===== config.mk =====
export PLATFORM = ihp-sg13g2
export DESIGN_NAME = uart_rx_deserializer_flat
export DESIGN_NICKNAME = d
export VERILOG_FILES = /design/src/rtl/uart_rx_deserializer_if.sv /design/src/rtl/uart_rx_deserializer.sv /design/src/flat_wrapper.sv
export SDC_FILE = /design/constraint.sdc
export NUM_CORES = 1
export LEC_CHECK = 0
export ABC_AREA = 1
export BUFFER_PORTS_ARGS = -buffer_cell sg13g2_buf_4
export CORE_UTILIZATION = 52
export CTS_CLUSTER_SIZE = 5
export DETAILED_ROUTE_END_ITERATION = 7
export HOLD_SLACK_MARGIN = 0.08
export MAX_ROUTING_LAYER = Metal4
export PLACE_DENSITY_LB_ADDON = 0.2
export SLEW_MARGIN = 25
export SYNTH_ARGS = -nofsm -noshare
export SYNTH_HDL_FRONTEND = slang
export SYNTH_SLANG_ARGS = --single-unit

===== constraint.sdc =====
create_clock -name clk_i -period 1.4 [get_ports clk_i]
set_clock_uncertainty 0.2 [all_clocks]
set_input_delay 0.28 -clock clk_i [delete_from_list [all_inputs] [get_ports clk_i]]
set_output_delay 0.28 -clock clk_i [all_outputs]
set_load 0.05 [all_outputs]

===== src/rtl/uart_rx_deserializer_if.sv =====
// Serial receive bundle between the UART state machine, the raw line and the word consumer.
// The slave side is the deserializer; the master side drives tick, state and line.
interface uart_rx_deserializer_if #(
  parameter int DATA_BITS = 8
);
  logic                 bclk;
  logic                 state;
  logic                 rxd;
  logic                 brk;
  logic [DATA_BITS-1:0] data;
  logic                 valid;
  logic                 ferr;

  modport master (output bclk, output state, output rxd,
                  input  brk,  input  data,  input  valid, input ferr);
  modport slave  (input  bclk, input  state, input  rxd,
                  output brk,  output data,  output valid, output ferr);
endinterface


===== src/rtl/uart_rx_deserializer.sv =====
// Times a UART frame from the oversample tick while the receive state machine is BUSY,
// samples start/data/stop bits at mid-bit and returns BREAK plus VALID/FERR.
//   state   | meaning
//   S_IDLE  | counters cleared, waiting for BUSY
//   S_START | counting half a bit to mid start bit
//   S_DATA  | sampling DATA_BITS bits, LSB first
//   S_STOP  | sampling stop bit, emitting result
//   S_DONE  | result given, waiting for IDLE
module uart_rx_deserializer #(
  parameter int DATA_BITS  = 8,
  parameter int OVERSAMPLE = 16
) (
  input logic clk_i,
  input logic reset_i,
  uart_rx_deserializer_if.slave rx
);
  localparam int TW = $clog2(OVERSAMPLE);
  localparam int BW = $clog2(DATA_BITS + 1);
  localparam logic [TW-1:0] TICK_HALF = TW'(OVERSAMPLE / 2 - 1);
  localparam logic [TW-1:0] TICK_LAST = TW'(OVERSAMPLE - 1);
  localparam logic [BW-1:0] BIT_LAST  = BW'(DATA_BITS - 1);

  localparam logic [2:0] S_IDLE  = 3'd0;
  localparam logic [2:0] S_START = 3'd1;
  localparam logic [2:0] S_DATA  = 3'd2;
  localparam logic [2:0] S_STOP  = 3'd3;
  localparam logic [2:0] S_DONE  = 3'd4;

  logic                 rxd_meta_q, rxs_q;
  logic [2:0]           state_q, state_d;
  logic [TW-1:0]        tick_q, tick_d;
  logic [BW-1:0]        bit_q, bit_d;
  logic [DATA_BITS-1:0] shift_q, shift_d;
  logic [DATA_BITS-1:0] data_q, data_d;
  logic                 brk_q, brk_d;
  logic                 valid_q, valid_d;
  logic                 ferr_q, ferr_d;

  always_comb begin
    state_d = state_q;
    tick_d  = tick_q;
    bit_d   = bit_q;
    shift_d = shift_q;
    data_d  = data_q;
    brk_d   = 1'b0;
    valid_d = 1'b0;
    ferr_d  = 1'b0;
    case (state_q)
      S_IDLE: begin
        tick_d = '0;
        bit_d  = '0;
        if (rx.state) state_d = S_START;
      end
      S_START: begin
        if (!rx.state) begin
          state_d = S_IDLE;
          tick_d  = '0;
        end else if (rx.bclk) begin
          if (tick_q == TICK_HALF) begin
            tick_d = '0;
            if (rxs_q) begin
              brk_d   = 1'b1;
              state_d = S_DONE;
            end else begin
              state_d = S_DATA;
            end
          end else begin
            tick_d = tick_q + 1'b1;
          end
        end
      end
      S_DATA: begin
        if (!rx.state) begin
          state_d = S_IDLE;
          tick_d  = '0;
          bit_d   = '0;
        end else if (rx.bclk) begin
          if (tick_q == TICK_LAST) begin
            tick_d  = '0;
            shift_d = {rxs_q, shift_q[DATA_BITS-1:1]};
            if (bit_q == BIT_LAST) begin
              bit_d   = '0;
              state_d = S_STOP;
            end else begin
              bit_d = bit_q + 1'b1;
            end
          end else begin
            tick_d = tick_q + 1'b1;
          end
        end
      end
      S_STOP: begin
        if (!rx.state) begin
          state_d = S_IDLE;
          tick_d  = '0;
        end else if (rx.bclk) begin
          if (tick_q == TICK_LAST) begin
            tick_d  = '0;
            brk_d   = 1'b1;
            state_d = S_DONE;
            // A low stop bit leaves the last good word in place.
            if (rxs_q) begin
              valid_d = 1'b1;
              data_d  = shift_q;
            end else begin
              ferr_d = 1'b1;
            end
          end else begin
            tick_d = tick_q + 1'b1;
          end
        end
      end
      S_DONE: begin
        tick_d = '0;
        bit_d  = '0;
        if (!rx.state) state_d = S_IDLE;
      end
      default: state_d = S_IDLE;
    endcase
  end

  always_ff @(posedge clk_i) begin
    if (reset_i) begin
      rxd_meta_q <= 1'b1;
      rxs_q      <= 1'b1;
      state_q    <= S_IDLE;
      tick_q     <= '0;
      bit_q      <= '0;
      shift_q    <= '0;
      data_q     <= '0;
      brk_q      <= 1'b0;
      valid_q    <= 1'b0;
      ferr_q     <= 1'b0;
    end else begin
      rxd_meta_q <= rx.rxd;
      rxs_q      <= rxd_meta_q;
      state_q    <= state_d;
      tick_q     <= tick_d;
      bit_q      <= bit_d;
      shift_q    <= shift_d;
      data_q     <= data_d;
      brk_q      <= brk_d;
      valid_q    <= valid_d;
      ferr_q     <= ferr_d;
    end
  end

  assign rx.brk   = brk_q;
  assign rx.data  = data_q;
  assign rx.valid = valid_q;
  assign rx.ferr  = ferr_q;
endmodule


===== src/flat_wrapper.sv =====
// flat-port wrapper written by rule: the top's interface ports become plain ports
module uart_rx_deserializer_flat 
#(
  parameter int DATA_BITS  = 8,
  parameter int OVERSAMPLE = 16
)
  (clk_i, reset_i, rx_bclk, rx_state, rx_rxd, rx_brk, rx_data, rx_valid, rx_ferr);
  uart_rx_deserializer_if #(.DATA_BITS(DATA_BITS)) rx_i ();
  input logic clk_i;
  input logic reset_i;
  input wire logic [$bits(rx_i.bclk)-1:0] rx_bclk;
  input wire logic [$bits(rx_i.state)-1:0] rx_state;
  input wire logic [$bits(rx_i.rxd)-1:0] rx_rxd;
  output wire logic [$bits(rx_i.brk)-1:0] rx_brk;
  output wire logic [$bits(rx_i.data)-1:0] rx_data;
  output wire logic [$bits(rx_i.valid)-1:0] rx_valid;
  output wire logic [$bits(rx_i.ferr)-1:0] rx_ferr;
  assign rx_i.bclk = rx_bclk;
  assign rx_i.state = rx_state;
  assign rx_i.rxd = rx_rxd;
  assign rx_brk = rx_i.brk;
  assign rx_data = rx_i.data;
  assign rx_valid = rx_i.valid;
  assign rx_ferr = rx_i.ferr;
  uart_rx_deserializer #(.DATA_BITS(DATA_BITS), .OVERSAMPLE(OVERSAMPLE)) u_core (.clk_i(clk_i), .reset_i(reset_i), .rx(rx_i));
endmodule

==> impl_metrics.yaml, run 1 <==
outcome:
  status: "finished clean"
place:
  post-place-ws_ps: -31.3
  dpl.hpwl_um: 3500
  io_buffers: 15
  gp_congestion: 0.565
worst_setup_path:
  crit_type: "register to register"
  worstPathRequired_ps: 1290
  arrival_ps: 1220
  slowest_stage: "dfrbpq_2"
  end_kind: "register"
  crit_path_cell_trace: "nand3_1 -> nor2_2 -> buf_1 -> nand4_1 -> buf_4 -> buf_8 -> o21ai_1 -> a21oi_1"
  critPathLaunchType: "register"
  critical_path.max_fanout: 8
  cp_slowest_stage_delay_ps: 200
cts:
  htreeDepth: 3
  cts_root_buf: "buf_4"
  cts_tree: "built"
  cts.sinks: 32
  numCtsBuffers: 9
  cts.path.max_buffers: 2
  clock_latency_ps: 210
  path_clk_slew_ps: 40
floorplan:
  nWellTaps: 0
  rows: 19
  core_area_sq_um: 5240
  die_w_um: 108
  start_util_pct: 53.3
  dieArea_sq_um: 11700
  ios: 16
  die_h_um: 108
power_and_ir_drop:
  cellLeakagePower_nw: 123
  power.density_nw_per_um2: 613
  ir_drop_mv: 5.57
logic_synthesis:
  ys_ff_latch: 32
  synth_commonest_cells: "dfrbpq_1, inv_1, a21oi_1"
  synth.cell_area_sq_um: 2790
  yosysUniqueCellTypes: 22
  ys_seq_area_share_pct: 56.1
  post-synth-top-area-fraction_pct: 56.1
  synth_most_common_cell: "dfrbpq_1"
  yosys_most_used_dff: "dfrbpq_1"
  synthCells: 180
  avgSynthCellArea_sq_um: 15.5
  synth_top_cell_by_area: "dfrbpq_1"
  synthTopCellsByArea: "dfrbpq_1, a21oi_1, o21ai_1"
  ys_warn_count: 1
layout:
  fin_nets: 264
  diodes: 0
  area_growth_pct: 29.4
  fillers: 252
  drive_gt1_share_pct: 18.3
detailed_routing:
  routed_wl_um: 4640
  wl_per_cell_um: 18.0
  drtIter0Drc: 69
  num_vias: 1368
  drc: 0
  antenna_left: 0
  viasPerCell: 5.32
  drtPass1Iterations: 4
global_route:
  antenna_found_initial: 0
  grt_pass1_vias: 1309
  grtUsageTotal_pct: 7.99
  grt_max_degree: 9
  grt_pass1_wl_um: 7600
  grt_overflow_total: 0
timing:
  max_freq_mhz: 750
  slew_headroom_pct: 92.0
  drv_fanout: 0
  post-route-min-period_ps: 1330
  tightest_slew_ps: 201
  setup_slack_ps: 67.2
  setup-violations-final: 0
  hold_ws_ps: 87.7
  slew_violations: 0
  finalHoldViolCount: 0
  period_share_pct: 95.2
  rsz0062_at_grt: "true"
hold_path:
  hold_class: "register to register"
flow_run:
  maxCapViolCount: 0
layout make-up:
type | count | area (sq um) | share of cell area [%]
clock buffer | 9 | 131 | 3.61
inverter | 30 | 171 | 4.72
multi-input combinational | 112 | 1010 | 27.9
sequential | 32 | 1570 | 43.6
tie | 32 | 232 | 6.42
timing repair buffer | 42 | 497 | 13.7
metrics by stage:
stage                     setup TNS (ps)  power (mW)  utilization, %  instances  instance area [sq um]
final                                  0        2.22            69.0        257                   3620
after CTS                              0        2.18            66.3        247                   3470
after global placement                 0        1.72            62.6        234                   3280
after floorplan                        0        1.64               -        211                   3020
after detailed placement           -44.0        1.73            62.6        234                   3280
after global routing                -324        2.34            69.0        257                   3620
metal layers:
layer   routed length [um]  vias to the layer above  GRT usage (%)  share of wire (%)
Metal1                   -                      740              -                  -
Metal2                2600                      579           16.1                 56
Metal3                1810                       49           7.88                 39
Metal4                 225                        0              0                4.9
Metal5                   0                        -              -                  0
what timing repair did:
item	4_1_cts	5_1_grt
setup buffers	1	10
endpoints found under the setup margin	2	18
pin swaps	1	7
endpoints found under the hold margin	8	0
hold buffers	3	0
resized for setup	0	17
cell families after synthesis:
| logic type | Yosys count | synth area share [%] |
|---|---|---|
| DFF | 32 | 56.1 |
| and+or+nand+nor | 63 | 18.5 |
| other | 1 | 0.260 |
| AOI/OAI and AO/OA | 49 | 16.6 |
| buffers and inverters | 35 | 8.51 |
worst max-delay path, delay by kind of cell (launching register included):
kind	cells	cell delay (ps)
buffers and inverters	3	300
flip-flops	1	200
AO/OA/AOI/OAI	2	150
AND/OR/NAND/NOR	3	360
cell usage in the layout (no fill, tap or decap), types with 4 or more instances in the layout:
cell / count
buf_4: 27
o21ai_1: 21
nor2_2: 6
nor2b_1: 5
buf_1: 18
nand3_1: 8
dfrbpq_2: 4
nor3_1: 8
nand2_1: 14
nor2_1: 14
tiehi: 32
inv_1: 28
a21oi_1: 23
dfrbpq_1: 28
final timing paths:
check                                      from                              to  slack, ps  cells after the start
setup / recovery  u_core.tick_q[0]$_SDFFE_PP0P_  u_core.shift_q[2]$_SDFFE_PP0P_         70                      8
hold reg to reg    u_core.bit_q[3]$_SDFFE_PP0P_    u_core.bit_q[3]$_SDFFE_PP0P_         90                      1
setup reg to reg  u_core.tick_q[0]$_SDFFE_PP0P_  u_core.shift_q[2]$_SDFFE_PP0P_         70                      8
hold / removal     u_core.bit_q[3]$_SDFFE_PP0P_    u_core.bit_q[3]$_SDFFE_PP0P_         90                      1
sequential cells by signal, summed over array words and instances, names as in the netlist:
signal             flops
u_core.rx.data         8
u_core.shift_q         8
u_core.bit_q           4
u_core.tick_q          4
u_core.state_q         3
u_core.rx.brk          1
u_core.rx.ferr         1
u_core.rx.valid        1
u_core.rxd_meta_q      1
u_core.rxs_q           1
report_power, final:
group	switching, mW	total [mW]	internal, mW
Combinational	0.274	0.446	0.172
Clock	0.201	0.436	0.234
Sequential	0.0343	1.34	1.30
Total	0.510	2.22	1.71
Note: power is estimated with default switching activity, not from simulation.
==> run 2: changes to the inputs <==
CTS_BUF_LIST = sg13g2_buf_8   (was unset)
==> impl_metrics.yaml, run 2 (synthesized netlist as in run 1, its figures left out) <==
outcome:
  status: "finished clean"
worst_setup_path:
  critical_path.max_fanout: 8
  critPathMostFrequentCell: "buf_4"
  critPathLaunchType: "register"
  cp-startpoint: "u_core.tick_q[0]$_SDFFE_PP0P_"
  end_kind: "register"
  reg2reg_from: "u_core.tick_q[0]$_SDFFE_PP0P_"
  arrival_ps: 1180
  worstPathRequired_ps: 1240
  path_buf_inv: 3
  cp_slowest_stage_delay_ps: 190
  slowest_stage: "dfrbpq_2"
  critical_path.top_delay_family: "simple AND/OR/NAND/NOR gates"
  crit_path_cell_trace: "nand3_1 -> nor2_2 -> buf_1 -> nand4_1 -> buf_4 -> buf_4 -> o21ai_1 -> a21oi_1"
  crit_type: "register to register"
timing:
  tightest_slew_ps: 221
  finalHoldViolCount: 0
  setup_slack_ps: 59.3
  slew_violations: 0
  max_freq_mhz: 746
  slew_headroom_pct: 91.2
  rsz0062_at_grt: "true"
  post-route-min-period_ps: 1340
  period_share_pct: 95.8
  hold_ws_ps: 83.9
  setup-violations-final: 0
  drv_fanout: 0
  tns_ps: 0
detailed_routing:
  wl_per_cell_um: 18.7
  wl_metal4_um: 256
  drtIter0Drc: 116
  wl_metal2_um: 2790
  antenna_left: 0
  drc: 0
  drtPass1Iterations: 4
  routed_wl_um: 4850
  num_vias: 1389
  viasPerCell: 5.36
  dr_wl_metal3_um: 1810
cts:
  htreeDepth: 3
  path_clk_slew_ps: 20
  numCtsBuffers: 9
  cts_tree: "built"
  cts_root_buf: "buf_8"
  cts.sinks: 32
  cts.path.max_buffers: 2
  clock_latency_ps: 160
floorplan:
  core_area_sq_um: 5240
  start_util_pct: 53.3
  die_h_um: 108
  dieArea_sq_um: 11700
  ios: 16
  die_w_um: 108
  rows: 19
  nWellTaps: 0
global_route:
  grt_overflow_total: 0
  grt_pass1_vias: 1313
  grtUsageTotal_pct: 8.15
  grt_pass1_wl_um: 7630
  grt_max_degree: 9
  antenna_found_initial: 0
power_and_ir_drop:
  ir_drop_mv: 5.60
  cellLeakagePower_nw: 119
  power.density_nw_per_um2: 672
layout:
  final_common_cell: "tiehi"
  fillers: 241
  mostFrequentLayoutCells: "tiehi, dfrbpq_1, inv_1, a21oi_1, o21ai_1"
  fin_nets: 266
  diodes: 0
  instances_no_fill: 259
  drive_gt1_share_pct: 19.3
  area_growth_pct: 33.6
place:
  io_buffers: 15
  dpl.hpwl_um: 3500
  post-place-ws_ps: -31.3
  gp_congestion: 0.565
  place_inst: 234
flow_run:
  maxCapViolCount: 0
hold_path:
  hold_class: "register to register"
  hold_start: "u_core.bit_q[3]$_SDFFE_PP0P_"
==> run 2: changes by cell type in the layout (fill, tap and decap cells not counted), sizes merged <==
| cell | previous run | this run |
|---|---|---|
| buf | 48 | 50 |
==> run 2: through the flow <==
step	util, %	power (mW)	cell area (sq um)
after floorplan	-	1.64	3020
after global placement	62.6	1.72	3280
after detailed placement	62.6	1.73	3280
after CTS	67.8	2.46	3550
after global routing	71.2	2.63	3730
final	71.2	2.51	3730
==> run 2: power breakdown <==
part / switching (mW) / internal (mW)
registers: 0.0357 / 1.31
clock network: 0.242 / 0.470
logic: 0.281 / 0.173
==> run 2: repair_timing <==
item,CTS,global route
setup buffers,1,12
endpoints found under the setup margin,1,19
hold buffers,3,0
gates resized for setup,0,21
endpoints found under the hold margin,5,0
pin swaps,1,8
==> run 2: per-layer routing <==
layer / track usage (%) / share of wire (%) / up-vias
Metal3: 8.48 / 37 / 55
Metal4: 0 / 5.3 / 0
Metal2: 15.9 / 57 / 591
Metal1: - / - / 743
Metal5: - / 0 / -
==> run 2: area by class of cell <==
cell class                 count  area, sq um  area share [%]
tie                           32          232            6.22
clock buffer                   9          212            5.69
sequential                    32         1570            42.2
timing repair buffer          44          530            14.2
multi-input combinational    112         1010            27.1
inverter                      30          172            4.62
==> run 2: path summary, 6_finish.rpt <==
path / to / slack, ps / cells past startpoint
max: u_core.shift_q[2]$_SDFFE_PP0P_ / 60 / 8
min: u_core.bit_q[3]$_SDFFE_PP0P_ / 80 / 1
min reg2reg: u_core.bit_q[3]$_SDFFE_PP0P_ / 80 / 1
max reg2reg: u_core.shift_q[2]$_SDFFE_PP0P_ / 60 / 8
==> run 3: changes to the inputs <==
clock period = 1.6 ns   (was 1.4 ns; I/O delays follow)
==> impl_metrics.yaml, run 3 (synthesized netlist as in run 1, its figures left out) <==
power_and_ir_drop:
  seqPwrFrac_pct: 55.2
  ir_drop_mv: 5.22
  pwr-share-clk_pct: 29.0
  comb_power_share_pct: 15.8
  switching_share_pct: 20.7
  power.density_nw_per_um2: 611
  p_int_mw: 1.67
  cellLeakagePower_nw: 132
  power.switching_mw: 0.438
detailed_routing:
  wl_metal4_um: 65
  drc: 0
  dr_wl_metal3_um: 1700
  num_vias: 1230
  wl_per_cell_um: 16.9
  antenna_left: 0
  wl_metal2_um: 2270
  drtPass1Iterations: 4
  drtIter0Drc: 49
  viasPerCell: 5.15
  routed_wl_um: 4040
floorplan:
  rows: 19
  dieArea_sq_um: 11700
  start_util_pct: 53.3
  die_w_um: 108
  ios: 16
  die_h_um: 108
  nWellTaps: 0
  core_area_sq_um: 5240
global_route:
  grt_pass1_wl_um: 6960
  grt_pass1_vias: 1276
  grt_max_degree: 9
  grt_overflow_total: 0
  grtUsageTotal_pct: 7.40
  antenna_found_initial: 0
place:
  dpl.hpwl_um: 3220
  gp_congestion: 0.566
  io_buffers: 15
  post-place-ws_ps: 150
timing:
  rsz0062_at_grt: "false"
  tightest_slew_ps: 267
  setup_slack_ps: 179
  slew_violations: 0
  setup-violations-final: 0
  finalHoldViolCount: 0
  post-route-min-period_ps: 1420
  drv_fanout: 0
  tns_ps: 0
  period_share_pct: 88.8
  max_freq_mhz: 704
  slew_headroom_pct: 89.3
worst_setup_path:
  reg2reg_slack_ps: 180
  arrival_ps: 1260
  critical_path.top_delay_family: "simple AND/OR/NAND/NOR gates"
  critical_path.max_fanout: 8
  crit_type: "register to register"
  slowest_stage: "nand4_1"
  crit_path_cell_trace: "nand3_1 -> nor2_2 -> nand4_1 -> buf_1 -> o21ai_1 -> a21oi_1"
  end_kind: "register"
  critPathLaunchType: "register"
  cp_slowest_stage_delay_ps: 260
  path_buf_inv: 1
  worstPathRequired_ps: 1440
layout:
  drive_gt1_share_pct: 12.6
  diodes: 0
  fin_util_pct: 66.0
  fin_nets: 246
  area_growth_pct: 23.7
  mostFrequentLayoutCells: "dfrbpq_1, tiehi, inv_1, a21oi_1, o21ai_1"
cts:
  cts_root_buf: "buf_8"
  cts.sinks: 32
  cts.path.max_buffers: 2
  cts_tree: "built"
  path_clk_slew_ps: 20
  numCtsBuffers: 9
  cts_setup_buffers: 0
  htreeDepth: 3
  clock_latency_ps: 160
outcome:
  status: "finished clean"
flow_run:
  maxCapViolCount: 0
hold_path:
  hold_class: "register to register"
==> run 3: cell count changes in the layout (fill, tap and decap cells not counted), moves of 2 or more <==
cell	before	now
dfrbpq_1	28	32
dfrbpq_2	4	0
inv_1	27	29
inv_2	2	0
nand2_1	14	16
nor2_1	14	18
buf_1	18	7
nand2_2	2	0
nor2_2	6	2
buf_8	12	9
buf_4	18	15
dlygate4sd3_1	3	1
==> run 3: timing repair <==
item	4_1_cts	5_1_grt
endpoints found under the hold margin	1	0
setup endpoints to repair	0	1
hold buffers	1	0
resized for setup	0	1
==> run 3: final timing paths <==
check	to	cells past startpoint	startpoint
worst max-delay path	u_core.shift_q[2]$_SDFFE_PP0P_	6	u_core.tick_q[1]$_SDFFE_PP0P_
worst min-delay path	u_core.bit_q[3]$_SDFFE_PP0P_	1	u_core.bit_q[3]$_SDFFE_PP0P_
worst max register to register	u_core.shift_q[2]$_SDFFE_PP0P_	6	u_core.tick_q[1]$_SDFFE_PP0P_
worst min register to register	u_core.bit_q[3]$_SDFFE_PP0P_	1	u_core.bit_q[3]$_SDFFE_PP0P_
==> run 3: worst register-to-register path, stage by stage, from the launching register on <==
cell	delay, ps
dfrbpq_1	200
nand3_1	120
nor2_2	140
nand4_1	260
buf_1	200
o21ai_1	120
a21oi_1	50
==> run 3: power groups by stage <==
stage	registers (mW)	clock network [mW]	logic, mW
3_3_place_gp	1.17	0	0.323
4_1_cts	1.16	0.630	0.326
3_5_place_dp	1.17	0	0.323
2_1_floorplan	1.17	0	0.264
5_1_grt	1.17	0.664	0.378
6_report	1.17	0.612	0.334
==> run 3: layer usage <==
metal   part of all wire (%)  vias to the layer above  GRT usage [%]
Metal5                     0                        -              -
Metal4                   1.6                        0         0.0407
Metal3                    42                       14           7.97
Metal2                    56                      514           14.0
Metal1                     -                      702              -
==> run 3: layout make-up <==
type / count / area [sq um]
repair buffers: 24 / 294
fillers: 260 / 1780
inverters: 30 / 169
tie cells: 32 / 232
flip-flops and latches: 32 / 1570
multi-input cells: 112 / 982
clock buffers: 9 / 212
==> run 3: metrics by stage <==
stage / power (mW) / hold WS (ps) / instances / instance area, sq um
after CTS: 2.12 / 84.4 / 239 / 3450
after floorplan: 1.44 / 52.6 / 211 / 3020
after detailed placement: 1.50 / 58.8 / 229 / 3230
final: 2.11 / 81.3 / 239 / 3460
after global placement: 1.50 / 56.3 / 229 / 3230
after global routing: 2.21 / 101 / 239 / 3460
